<file path="src/rtl/breakout_round_ctrl.sv">
// Breakout game sequencer. It tracks lives, score and level, parks or launches
// the ball, re-serves after a miss, and requests brick-wall reloads.
// Every output is a register that is loaded from the next-state logic.
module breakout_round_ctrl #(
  parameter int LIVES        = 3,
  parameter int SERVE_FRAMES = 60,
  parameter int LOST_FRAMES  = 90,
  parameter int POINTS       = 10,
  parameter int SCORE_W      = 16,
  parameter int MAX_LEVEL    = 4
) (
  input  logic               clk,
  input  logic               reset,
  input  logic               start,
  input  logic               frame_tick,
  input  logic               brick_hit,
  input  logic               ball_lost,
  input  logic               bricks_clear,
  output logic               ball_run,
  output logic               ball_hold,
  output logic               brick_reload,
  output logic [2:0]         lives,
  output logic [SCORE_W-1:0] score,
  output logic [2:0]         level,
  output logic               game_over,
  output logic               win
);

  typedef enum logic [2:0] {
    S_IDLE, S_SERVE, S_PLAY, S_LOST, S_LVL_CLR, S_GAME_OVER, S_WIN
  } state_t;

  // One down-counter is shared by the serve hold and the post-miss pause.
  localparam int CNT_MAX = (SERVE_FRAMES > LOST_FRAMES) ? SERVE_FRAMES : LOST_FRAMES;
  localparam int CNT_W   = (CNT_MAX > 0) ? $clog2(CNT_MAX + 1) : 1;
  localparam logic [CNT_W-1:0] SERVE_LD = CNT_W'(SERVE_FRAMES);
  localparam logic [CNT_W-1:0] LOST_LD  = CNT_W'(LOST_FRAMES);
  localparam logic [CNT_W-1:0] CNT_ONE  = CNT_W'(1);
  localparam logic [CNT_W-1:0] CNT_ZERO = '0;

  // The score sum is made wide enough that it cannot wrap before the clamp.
  localparam int SUM_W = SCORE_W + 32;
  localparam logic [SUM_W-1:0]   SCORE_CAP  = SUM_W'({SCORE_W{1'b1}});
  localparam logic [SUM_W-1:0]   POINTS_EXT = SUM_W'(POINTS);
  localparam logic [2:0]         LIVES_INIT = 3'(LIVES);
  localparam logic [2:0]         LVL_LAST   = 3'(MAX_LEVEL);
  localparam logic [2:0]         ONE3       = 3'd1;

  state_t             state, state_n;
  logic [CNT_W-1:0]   cnt, cnt_n;
  logic [2:0]         lives_n, level_n;
  logic [SCORE_W-1:0] score_n, score_inc;
  logic [SUM_W-1:0]   score_sum;
  logic               reload_n;
  logic               start_q, armed, start_edge;

  // A start already high as reset releases must not count as a press, so
  // edges are only accepted once one post-reset cycle has seeded start_q.
  assign start_edge = start & ~start_q & armed;

  // Score plus one brick's worth of points, clamped at all-ones.
  always_comb begin
    score_sum = SUM_W'(score) + POINTS_EXT;
    score_inc = (score_sum > SCORE_CAP) ? {SCORE_W{1'b1}} : score_sum[SCORE_W-1:0];
  end

  // Next-state and next-value decode for the game sequence.
  always_comb begin
    state_n  = state;
    cnt_n    = cnt;
    lives_n  = lives;
    score_n  = score;
    level_n  = level;
    reload_n = 1'b0;
    case (state)
      S_IDLE: begin
        if (start_edge) begin
          state_n = S_SERVE;
          cnt_n   = SERVE_LD;
        end
      end
      S_SERVE: begin
        // A zero-length serve launches without waiting for a tick.
        if (cnt == CNT_ZERO) begin
          state_n = S_PLAY;
        end else if (frame_tick) begin
          cnt_n = cnt - CNT_ONE;
          if (cnt == CNT_ONE) state_n = S_PLAY;
        end
      end
      S_PLAY: begin
        if (brick_hit) score_n = score_inc;
        // Clearing the wall outranks a miss in the same cycle.
        if (bricks_clear) begin
          state_n = S_LVL_CLR;
        end else if (ball_lost) begin
          lives_n = lives - ONE3;
          if (lives > ONE3) begin
            state_n = S_LOST;
            cnt_n   = LOST_LD;
          end else begin
            state_n = S_GAME_OVER;
          end
        end
      end
      S_LOST: begin
        if (cnt == CNT_ZERO) begin
          state_n = S_SERVE;
          cnt_n   = SERVE_LD;
        end else if (frame_tick) begin
          cnt_n = cnt - CNT_ONE;
          if (cnt == CNT_ONE) begin
            state_n = S_SERVE;
            cnt_n   = SERVE_LD;
          end
        end
      end
      S_LVL_CLR: begin
        if (level == LVL_LAST) begin
          state_n = S_WIN;
        end else begin
          level_n  = level + ONE3;
          reload_n = 1'b1;
          cnt_n    = SERVE_LD;
          state_n  = S_SERVE;
        end
      end
      S_GAME_OVER, S_WIN: begin
        if (start_edge) begin
          lives_n  = LIVES_INIT;
          score_n  = '0;
          level_n  = ONE3;
          reload_n = 1'b1;
          state_n  = S_IDLE;
        end
      end
      default: state_n = S_IDLE;
    endcase
  end

  // State, counters and registered outputs; reset discards any pending count.
  always_ff @(posedge clk) begin
    if (!reset) begin
      state        <= S_IDLE;
      cnt          <= '0;
      lives        <= LIVES_INIT;
      score        <= '0;
      level        <= ONE3;
      ball_run     <= 1'b0;
      ball_hold    <= 1'b1;
      brick_reload <= 1'b0;
      game_over    <= 1'b0;
      win          <= 1'b0;
      start_q      <= 1'b0;
      armed        <= 1'b0;
    end else begin
      state        <= state_n;
      cnt          <= cnt_n;
      lives        <= lives_n;
      score        <= score_n;
      level        <= level_n;
      ball_run     <= (state_n == S_PLAY);
      ball_hold    <= (state_n != S_PLAY);
      brick_reload <= reload_n;
      game_over    <= (state_n == S_GAME_OVER);
      win          <= (state_n == S_WIN);
      start_q      <= start;
      armed        <= 1'b1;
    end
  end

endmodule

</file>
<file path="config.mk">
export PLATFORM = ihp-sg13g2
export DESIGN_NAME = breakout_round_ctrl
export DESIGN_NICKNAME = d
export VERILOG_FILES = /design/src/rtl/breakout_round_ctrl.sv
export SDC_FILE = /design/constraint.sdc
export NUM_CORES = 1
export LEC_CHECK = 0
export ABC_CLOCK_PERIOD_IN_PS = 3000
export BUFFER_PORTS_ARGS = -buffer_cell sg13g2_buf_1
export CAP_MARGIN = 20
export CORE_MARGIN = 20
export CORE_UTILIZATION = 55
export DETAILED_ROUTE_END_ITERATION = 10
export GPL_TIMING_DRIVEN = 0
export PLACE_DENSITY_LB_ADDON = 0.05
export SLEW_MARGIN = 20
export SYNTH_ARGS = -nofsm -noshare
export SYNTH_HDL_FRONTEND = slang
export SYNTH_SLANG_ARGS = --single-unit
</file>
<file path="constraint.sdc">
create_clock -name clk -period 3 [get_ports clk]
set_input_delay 0.45 -clock clk [delete_from_list [all_inputs] [get_ports clk]]
set_output_delay 0.45 -clock clk [all_outputs]
set_load 0.01 [all_outputs]
</file>
# Yosys cells after proc, flatten, opt, wreduce, memory -nomap -nowiden
# Index checks and enable logic that the tools add are counted.
[totals]
regBits = 39
input_bits = 7
out_inout_bits = 27
word_cells = 92
[op_classes]
n_addsub = 4
order_cmp = 2
n_eq_ne = 22
n_mux = 39
n_bitwise = 3
reduce_logical = 10
[ops]
columns = ["cell", "count"]
rows = [
  ["$mux 7", 10],
  ["$mux 3", 17],
  ["$mux 16", 3],
  ["$pmux 7 s5", 1],
  ["$pmux 16 s2", 1],
  ["$eq 3x3->1 const B", 6],
  ["$ne 2x2->1 const B", 9],
  ["$pmux 3 s6", 1],
  ["$add 16x4->17 const B", 1],
  ["$gt 17x16->1 const B", 1],
  ["$pmux 3 s2", 2],
  ["$eq 3x2->1 const B", 3],
  ["$reduce_and 9->1", 1],
  ["$eq 7x1->1 const B", 1],
  ["$logic_not 7->1", 1],
  ["$sub 7x1->7 const B", 1],
  ["$reduce_and 3->1", 2],
  ["$reduce_bool 5->1", 1],
  ["$reduce_and 4->1", 1],
  ["$reduce_bool 2->1", 2],
  ["$add 3x1->3 const B", 1],
  ["$eq 3x1->1 const B", 1],
  ["$gt 3x1->1 const B", 1],
  ["$logic_not 3->1", 1],
  ["8 further kinds", 11],
]

# Logic depth before layout (Yosys ltp)
# Gate-level depths: netlist of the first run.
[depth]
word_depth = 6
depth_mapped = 8
mapped_depth_nobuf = 6

# Least setup slack after synthesis of the first run
# OpenSTA, ideal clock, no wires.
[synth_path]
path_kind = "in2reg"
from = "in start"
to = "reg score[13]"
setup_time_ps = 121
arrival_time_ps = 1302
required_ps = 2879
setup_slack_ps = 1576
path_stages = 7
path_buffers = 1
cell_sequence = "nand3b_1 buf_1 nor3_2 nor2_2 nor4_1 mux2_1 nor2b_1"
[synth_between]
elab_chain_cells = 4
[synth_rtl]
columns = ["element", "line_no", "text"]
rows = [
  ["start: declaration", "14", "input logic start,"],
  ["$and 1x1->1 (2 in series)", "59", "assign start_edge = start & ~start_q & armed;"],
  ["$ne 2x2->1 (no line)", "--", ""],
  ["$reduce_and 3->1 (no line)", "--", ""],
  ["end signal: assignment", "160", "score <= score_n;"],
  ["end: declaration", "23", "output logic [SCORE_W-1:0] score,"],
]
# Every way passes these cells.
# A chain may end at the register's enable or synchronous reset.

# Worst setup path in the final report of the first run
[layout_path]
from = "reg state[0]"
to = "reg score[13]"
[layout_between]
elab_chain_cells = 4
elab_cells_between_ends = 9
classes_between = "eq/ne (5); mux (1); reduce/logical (3)"
[layout_rtl]
columns = ["element", "line_no", "text"]
rows = [
  ["start: declaration", "49", "state_t state, state_n;"],
  ["start signal: assignment", "157", "state <= state_n;"],
  ["$eq 3x3->1", "75", "case (state)"],
  ["$reduce_or 2->1", "75", ""],
  ["$ne 2x2->1 (no line) / $reduce_bool 2->1 (equally long branches)", "--", ""],
  ["$reduce_and 3->1 (no line)", "--", ""],
]
# Parallel ways exist; a longest one is shown, timed or not.

==> run metrics, run 1 <==
status completed; IR drop worst, VDD 1710 µV; number of port buffers 33; crit-path max FO 8; Critical-path top delay cell nor3_2; Setup WS post-layout 1.36 ns; Root Driver buf_4; Hold Buf Count CTS 0; layout cell share with drive strength beyond 1 0.0627; Die X 127 µm; critical-path cell list buf_4, buf_1, xnor2_1, nor3_2, nor2_2, buf_1, nor4_1, mux2_1, nor2b_1; vias per cell 5.87; post-DP HPWL 6.06 mm; hold slack 0.294 ns; power per standard cell area 227 mW/mm²; Leak 156 nW; Worst setup SP type flop; Max Cap Viol 0; CP bufs+invs 3; RSZ-0062 raised after global routing false; pin count of the biggest net entering global routing 9; fraction of the cycle the final worst path needs 0.547; drt drc 0; top-count cell post-synth dfrbpq_1; I/O pin cnt 34; Setup Fix Bufs, Post-CTS 0; antenna cells 0; TritonCTS buffer count 9; cell mode on critical path buf_1; initial antenna violation count 0; maximum root-to-sink buffer count 2; Final ANT Viol Nets 0; Die H 127 µm; vias in the first global route 2173; die area 0.0161 mm²; CP arrival 1.75 ns; via count 2154; core area 0.00719 mm²; total grt overflow 0; CP endpoint kind flop; Hold WC Path Type reg -> reg; setup slack, reg-to-reg 1.36 ns; crit path kind reg -> reg; Max stage delay on crit path 0.21 ns; Finished Cell Area 0.00486 mm²; area leader, netlist dfrbpq_1; CTS tree done; Synth Flop Type dfrbpq_1; final setup fails 0; Layout area overhead 17.5%; Placement Cell Area 0.00473 mm²; Final Hold Vio Count 0; Initial Utilization 0.576; tap cells 0; Synth top cells by count dfrbpq_1 (39), nor2_1 (33), o21ai_1 (28); syn avg cell area 15.0 µm²; GRT Util Overall 0.0702; DR iter-0 viols 102; Clock Skew 0.0126 ns; Post-Route Utilization 0.677; pre-CTS setup slack 1.18 ns; register area share after synthesis 0.462; WL per Instance 21.1 µm; first-pass GRT wire length 12.8 mm; Area contributors post-synth dfrbpq_1 (46%), o21ai_1 (6.1%), nor2_1 (5.8%); total number of H-tree levels 3; post-CTS sizing 0; Synth top area share 0.462; site row count 22; RePlAce Congestion 0.502; WP data required 3.11 ns; CTS Sinks 39; Synth cell types 33; FMAX 610 MHz; crit path time final 1.64 ns; Post-Synthesis Cells 276; pins over their fanout limit 0; Synth Cell Area 0.00414 mm²; clock latency on the worst-skew pair 0.23 ns; #FFs+latches synth 39; CP delay by family, top simple AND/OR/NAND/NOR gates; Pre-antenna DRT Iters 4; Slew Limit Headroom 0.846; Worst-Margin Slew 0.387 ns; Final TNS setup 0 ns; Syn. warnings 1; Final Max Slew Viols 0; WL final 7.74 mm; final-stage net count 375; Clk pin slew, worst setup/hold paths 0.04 ns
## kinds of logic (layout without fill, tap and decap cells)
kind of cell,after synthesis,in the layout,share of synthesized area
mux,1,1,0.00438
compound gates,71,71,0.173
buf+inv,27,80,0.0452
flops,39,39,0.462
simple gates,133,133,0.300
other cells,1,39,0.00175
xor+xnor,4,4,0.0140
## layer usage
| metal | global-route usage | up-vias | wire length [µm] |
|---|---|---|---|
| Metal5 | 0 | - | 0 |
| Metal4 | 0 | 0 | 247 |
| Metal3 | 0.117 | 53 | 3650 |
| Metal2 | 0.170 | 952 | 3840 |
| Metal1 | - | 1149 | - |
## where the power goes
group | internal [W] | switching (W)
registers | 0.000721 | 0.0000150
clock network | 0.000111 | 0.000119
logic | 0.0000549 | 0.0000831
## registers in the layout, summed over array words and instances (netlist names)
register      flops
armed             1
ball_hold         1
ball_run          1
brick_reload      1
cnt               7
game_over         1
level             3
lives             3
score            16
start_q           1
state             3
win               1
## final timing paths
kind	cells after the start	end	from
worst max-delay path	9	score[13]$_SDFFE_PN0P_	state[0]$_SDFF_PN0_
worst max register to register	9	score[13]$_SDFFE_PN0P_	state[0]$_SDFF_PN0_
worst min-delay path	2	score[0]$_SDFFE_PN0P_	score[0]$_SDFFE_PN0P_
worst min register to register	2	score[0]$_SDFFE_PN0P_	score[0]$_SDFFE_PN0P_
## cell type report
type                    instances  area, µm²
plain buffers                  13        111
clock buffers                   9        131
clock inverters                 1       5.44
fillers                       401       2320
inverters                      14       76.2
multi-input cells             209       2030
flip-flops and latches         39       1910
tie cells                      39        283
repair buffers                 43        312
## tightest hold or removal path, cell delays in order, from the launching register on
cell,delay [ns]
dfrbpq_1,0.18
a21oi_1,0.05
nor2_1,0.03
## metrics by stage
| step | power, W | std cells |
|---|---|---|
| 5_1_grt | 0.00115 | 367 |
| 6_report | 0.00110 | 367 |
| 3_3_place_gp | 0.000875 | 347 |
| 4_1_cts | 0.00111 | 367 |
| 3_5_place_dp | 0.000879 | 357 |
| 2_1_floorplan | 0.000846 | 314 |
## placed cells by master, fill, tap and decap left out
master    netlist  routed
nor2_2          1       1
and4_1          5       5
buf_1           7      50
a21o_1          8       8
or3_1           4       4
buf_2           5       5
nand4_1         6       6
a22oi_1        11      11
nor2_1         33      33
o21ai_1        28      28
buf_4           1      10
or4_2           1       1
xor2_1          1       1
xnor2_1         3       3
nor4_2          2       2
nand2b_1       13      13
and2_1          9       9
nor3_2          3       3
dfrbpq_1       39      39
nor4_1          1       1
nor2b_1         4       4
inv_1          14      15
or2_1           1       1
nor3_1          9       9
nand3b_1        2       2
a21oi_1        20      20
tiehi           1      39
or2_2           1       1
and3_1          3       3
nand2_1        19      19
nand3_1        16      16
mux2_1          1       1
a221oi_1        4       4
Note: power is estimated with default switching activity, not from simulation.
==> run 2: changes to the inputs <==
--- a/config.mk
+++ b/config.mk
@@ -5,11 +5,11 @@
 export SDC_FILE = /design/constraint.sdc
 export NUM_CORES = 1
 export LEC_CHECK = 0
-export ABC_CLOCK_PERIOD_IN_PS = 3000
+export ABC_CLOCK_PERIOD_IN_PS = 1400
 export BUFFER_PORTS_ARGS = -buffer_cell sg13g2_buf_1
 export CAP_MARGIN = 20
 export CORE_MARGIN = 20
-export CORE_UTILIZATION = 55
+export CORE_UTILIZATION = 52
 export DETAILED_ROUTE_END_ITERATION = 10
 export GPL_TIMING_DRIVEN = 0
 export PLACE_DENSITY_LB_ADDON = 0.05
==> constraint.sdc (replaced) <==
create_clock -name clk -period 1.4 [get_ports clk]
set_input_delay 0.21 -clock clk [delete_from_list [all_inputs] [get_ports clk]]
set_output_delay 0.21 -clock clk [all_outputs]
set_load 0.01 [all_outputs]
==> run 2 against run 1 <==
Sequential cell count unchanged. Final area increased by 5.1%. Utilization increased by 1.5 points. Worst hold slack got worse by 0.22 ns. Highest routed layer is now Metal5.
==> run metrics, run 2 (synthesis results as in run 1) <==
drt drc 0 (unchanged); Metal3 wire len 3.64 mm (-0.47%); GRT Util Overall 0.0660 (-0.00426); Clk pin slew, worst setup/hold paths 0.04 ns (about the same); Root Driver buf_4; first-pass GRT wire length 12.5 mm (-2.9%); TritonCTS buffer count 9 (unchanged); Fillers 393 (-2.0%); Max stage delay on crit path 0.20 ns (about the same); tap cells 0 (unchanged); setup slack, reg-to-reg 0.03 ns (-1.33 ns); Hold Buf Count CTS 0 (unchanged); Clock Skew 0.00498 ns (-0.00759 ns); site row count 22 (unchanged); Critical-path top delay cell dfrbpq_2; WL final 8.01 mm (+3.4%); die area 0.0167 mm² (+3.9%); Final Max Slew Viols 0 (unchanged); antenna cells 0 (unchanged); CP arrival 1.46 ns (-0.29 ns); Leak 159 nW (+2.1%); hold slack 0.0756 ns (-0.218 ns); Hold WC Path Type in -> reg; most common cell after layout, fill and taps aside buf_1; Initial Utilization 0.560 (-0.0156); final-stage net count 395 (+5.3%); clock latency on the worst-skew pair 0.22 ns (about the same); WL per Instance 20.7 µm (-1.9%); max reg flops 16 (unchanged); Biggest register score; critical-path cell list buf_2, buf_4, nand2b_1, o21ai_1, a221oi_1, buf_1, a221oi_1, buf_1, nand4_1, o21ai_1; IR drop worst, VDD 4260 µV (+150%); Layout area overhead 23.5%; CP endpoint kind flop; power per standard cell area 474 mW/mm² (+110%); FMAX 730 MHz (+20%); Worst-Margin Slew 0.260 ns (-0.128 ns); Final ANT Viol Nets 0 (unchanged); status completed; WP data required 1.49 ns (-1.62 ns); layout cell share with drive strength beyond 1 0.119 (+0.0562); I/O pin cnt 34 (unchanged); pin count of the biggest net entering global routing 9 (unchanged); wire length on Metal4 339 µm (+37%); Final Hold Vio Count 0 (unchanged); via count 2239 (+3.9%); pins over their fanout limit 0 (unchanged); CTS Sinks 39 (unchanged); crit-path max FO 8 (unchanged); final setup fails 0 (unchanged); crit path kind reg -> reg; Final TNS setup 0 ns (unchanged); number of port buffers 33 (unchanged); crit path time final 1.37 ns (-0.270 ns); CTS tree done; initial antenna violation count 0 (unchanged); RePlAce Congestion 0.490 (-2.4%); Worst setup SP type flop; vias in the first global route 2186 (+0.60%); Register Area 0.00192 mm² (+0.66%); total number of H-tree levels 3 (unchanged); fraction of the cycle the final worst path needs 0.978 (+0.432); Regs by FF count score: 16 flops, cnt: 7 flops; most frequent cells in the layout buf_1 (61), tiehi (39), dfrbpq_1 (32); total grt overflow 0 (unchanged); multi-input logic area 0.00206 mm² (+1.5%); DR iter-0 viols 173 (+70%); Slew Limit Headroom 0.896 (+0.0509); post-DP HPWL 5.98 mm (-1.4%); vias per cell 5.79 (-1.4%); Die X 129 µm (+1.9%); maximum root-to-sink buffer count 2 (unchanged); core area 0.00738 mm² (+2.8%); Pre-antenna DRT Iters 4 (unchanged); Metal2 wire length 4.02 mm (+4.6%); Max Cap Viol 0 (unchanged); Die H 129 µm (+1.9%)
==> run 2: cell types whose count changed in the layout (fill, tap and decap cells not counted), sizes merged <==
cell,change
buf,+20
==> run 2: layout make-up <==
class	instances	area share
tie cells	39	0.0554
repair buffers	64	0.101
plain buffers	12	0.0217
clock buffers	9	0.0256
multi-input cells	209	0.404
flip-flops and latches	39	0.376
clock inverters	1	0.00106
inverters	14	0.0153
==> run 2: worst max-delay path, delay by kind of cell, from the launching register on <==
kind                   cells  cell delay (ns)
DFF                        1             0.20
buffers and inverters      4             0.43
and+or+nand+nor            2             0.20
AOI/OAI and AO/OA          4             0.41
==> run 2: metrics by stage <==
stage | total power [W] | setup WS, ns | utilization | instance area (µm²) | instances
5_1_grt | 0.00253 | -0.0682 | 0.692 | 5110 | 387
2_1_floorplan | 0.00181 | 0.175 | - | 4410 | 314
3_3_place_gp | 0.00188 | -0.0567 | 0.630 | 4650 | 347
3_5_place_dp | 0.00189 | -0.183 | 0.640 | 4730 | 357
6_report | 0.00242 | 0.0301 | 0.692 | 5110 | 387
4_1_cts | 0.00238 | 0.0147 | 0.669 | 4940 | 374
==> run 2: per-layer routing <==
metal | vias to the layer above | track usage | share of wire
Metal1 | 1187 | - | -
Metal2 | 970 | 0.156 | 0.50
Metal3 | 79 | 0.113 | 0.45
Metal4 | 3 | 0 | 0.042
Metal5 | - | 0 | 0.0019
==> run 2: worst paths after layout <==
path	start	to	cells after the start
worst max-delay path	state[1]$_SDFF_PN0_	cnt[6]$_SDFFE_PN0P_	10
worst min-delay path	reset	armed$_DFF_P_	1
worst max register to register	state[1]$_SDFF_PN0_	cnt[6]$_SDFFE_PN0P_	10
worst min register to register	score[0]$_SDFFE_PN0P_	score[0]$_SDFFE_PN0P_	2
==> run 2: what timing repair did <==
item                       CTS  global route
resized for setup            8            19
cloned                       0             0
setup endpoints to repair   20            24
setup buffers                7            14
pin swaps                    4            12
==> run 2: report_power, final <==
| part | internal, W | switching (W) |
|---|---|---|
| sequential | 0.00155 | 0.0000280 |
| clock | 0.000237 | 0.000239 |
| combinational | 0.000161 | 0.000207 |
| total | 0.00195 | 0.000474 |
==> run 3: changes to the inputs <==
--- a/config.mk
+++ b/config.mk
@@ -5,13 +5,12 @@
 export SDC_FILE = /design/constraint.sdc
 export NUM_CORES = 1
 export LEC_CHECK = 0
-export ABC_CLOCK_PERIOD_IN_PS = 1400
+export ABC_CLOCK_PERIOD_IN_PS = 1700
 export BUFFER_PORTS_ARGS = -buffer_cell sg13g2_buf_1
 export CAP_MARGIN = 20
 export CORE_MARGIN = 20
-export CORE_UTILIZATION = 52
+export CORE_UTILIZATION = 55
 export DETAILED_ROUTE_END_ITERATION = 10
-export GPL_TIMING_DRIVEN = 0
 export PLACE_DENSITY_LB_ADDON = 0.05
 export SLEW_MARGIN = 20
 export SYNTH_ARGS = -nofsm -noshare
==> constraint.sdc (replaced) <==
create_clock -name clk -period 1.7 [get_ports clk]
set_input_delay 0.255 -clock clk [delete_from_list [all_inputs] [get_ports clk]]
set_output_delay 0.255 -clock clk [all_outputs]
set_load 0.01 [all_outputs]
==> run 3 against run 2 <==
Sequential power decreased by 18%. Cell count decreased by 7.5%. Largest cell class unchanged. First-iteration DRC count decreased by 49%. Highest routed layer is now Metal4. Combinational power decreased by 36%. Register-to-register slack improved by 0.20 ns. Die area decreased by 3.8%. Routed wire length decreased by 6.9%. Critical endpoint unchanged. Final area decreased by 6.5%. Clock skew about the same. Clock-buffer cell count unchanged. Clock power decreased by 17%.
==> run metrics, run 3 (synthesis results as in run 1) <==
worst hold start start; Biggest register score; status completed; setup slack, reg-to-reg 0.23 ns (+0.20 ns); Setup Fix Bufs, Post-CTS 0 (-7); hold slack 0.194 ns (+0.118 ns); Final Hold Vio Count 0 (unchanged); Pre-antenna DRT Iters 4 (unchanged); crit path time final 1.47 ns (+0.104 ns); Post-Route Utilization 0.665 (-0.0267); pins over their fanout limit 0 (unchanged); r2r startpoint cnt[1]$_SDFFE_PN0P_; WL final 7.45 mm (-6.9%); Regs by FF count score: 16 flops, cnt: 7 flops; Max Cap Viol 0 (unchanged); crit path kind reg -> reg; worst hold path depth 2 (+1); first-pass GRT wire length 12.4 mm (-0.35%); Initial Utilization 0.576 (+0.0156); CP bufs+invs 0 (-4); power per standard cell area 404 mW/mm² (-15%); number of port buffers 33 (unchanged); max reg flops 16 (unchanged); pin count of the biggest net entering global routing 9 (unchanged); DR iter-0 viols 89 (-49%); Worst setup SP type flop; clock latency on the worst-skew pair 0.22 ns (about the same); Final ANT Viol Nets 0 (unchanged); Reg-to-Reg End cnt[6]$_SDFFE_PN0P_; core area 0.00719 mm² (-2.7%); vias in the first global route 2161 (-1.1%); CP endpoint kind flop; tap cells 0 (unchanged); GRT Util Overall 0.0668 (+0.000865); post-CTS sizing 0 (-8); WL per Instance 20.8 µm (+0.61%); total grt overflow 0 (unchanged); total power 0.00193 W (-20%); layout cell share with drive strength beyond 1 0.0475 (-0.0714); crit-path max FO 8 (unchanged); maximum root-to-sink buffer count 2 (unchanged); die area 0.0161 mm² (-3.8%); WHS Endpoint start_q$_SDFF_PN0_; I/O pin cnt 34 (unchanged); Clk pin slew, worst setup/hold paths 0.04 ns (about the same); RePlAce Congestion 0.504 (+2.7%); most common cell after layout, fill and taps aside buf_1; Max stage delay on crit path 0.33 ns (+0.13 ns); final setup fails 0 (unchanged); CTS tree done; Die X 127 µm (-1.9%); total number of H-tree levels 3 (unchanged); vias per cell 5.81 (+0.42%); FMAX 678 MHz (-7.1%); Hold WC Path Type in -> reg; drt drc 0 (unchanged); fraction of the cycle the final worst path needs 0.867 (-0.111); most frequent cells in the layout buf_1 (47), dfrbpq_1 (39), tiehi (39); WP data required 1.79 ns (+0.30 ns); critical-path cell list nor4_2, nand3_1, and2_1, a221oi_1, nand4_1, o21ai_1; CP delay by family, top simple AND/OR/NAND/NOR gates; Reg2Reg Depth 6 (-4); Clock Skew 0.00520 ns (+0.000221 ns); CP arrival 1.56 ns (+0.10 ns); Final Max Slew Viols 0 (unchanged); Worst-Margin Slew 0.368 ns (+0.108 ns); via count 2080 (-7.1%); IR drop worst, VDD 8640 µV (+100%); Die H 127 µm (-1.9%); Fillers 378 (-3.8%); Root Driver buf_4; final-stage net count 366 (-7.3%); Slew Limit Headroom 0.853 (-0.0430); post-DP HPWL 5.89 mm (-1.4%); Layout area overhead 15.5%; Hold Buf Count CTS 0 (unchanged); Critical-path top delay cell a221oi_1; TritonCTS buffer count 9 (unchanged); CTS Sinks 39 (unchanged); site row count 22 (unchanged); Final TNS setup 0 ns (unchanged); antenna cells 0 (unchanged); initial antenna violation count 0 (unchanged); RSZ-0062 raised after global routing false; Leak 166 nW (+4.6%)
run 3: metrics by stage:
stage                     std cells  area [µm²]  worst slack [ns]
after floorplan                 314        4410             0.471
after detailed placement        348        4640             0.171
after global routing            358        4780            0.0901
final                           358        4780             0.226
after global placement          348        4640             0.235
after CTS                       358        4780             0.235
run 3: where the power goes:
| group | internal [W] | switching, W |
|---|---|---|
| logic | 0.0000905 | 0.000143 |
| clock network | 0.000196 | 0.000199 |
| registers | 0.00127 | 0.0000292 |
| total | 0.00156 | 0.000371 |
run 3: layer usage:
layer	global-route usage	routed length [µm]
Metal5	0	0
Metal3	0.113	3520
Metal2	0.160	3840
Metal4	0	91
run 3: cell type report:
class / count / area [µm²] / share of cell area
Clock buffer: 9 / 131 / 0.0273
Clock inverter: 1 / 5.44 / 0.00114
Inverter: 14 / 76.2 / 0.0159
Multi-Input combinational cell: 209 / 2030 / 0.425
Sequential cell: 39 / 1910 / 0.400
Tie cell: 39 / 283 / 0.0592
Timing Repair Buffer: 47 / 341 / 0.0713
run 3: worst max path at each step:
stage | from | end | slack [ns] | cells past startpoint
6_report | cnt[1]$_SDFFE_PN0P_ | cnt[6]$_SDFFE_PN0P_ | 0.23 | 6
5_1_grt | cnt[1]$_SDFFE_PN0P_ | cnt[6]$_SDFFE_PN0P_ | 0.09 | 6
4_1_cts | cnt[1]$_SDFFE_PN0P_ | cnt[6]$_SDFFE_PN0P_ | 0.24 | 6
3_5_place_dp | start | cnt[5]$_SDFFE_PN0P_ | 0.17 | 7
3_3_place_gp | start | cnt[5]$_SDFFE_PN0P_ | 0.24 | 7
2_1_floorplan | start | score[13]$_SDFFE_PN0P_ | 0.47 | 7
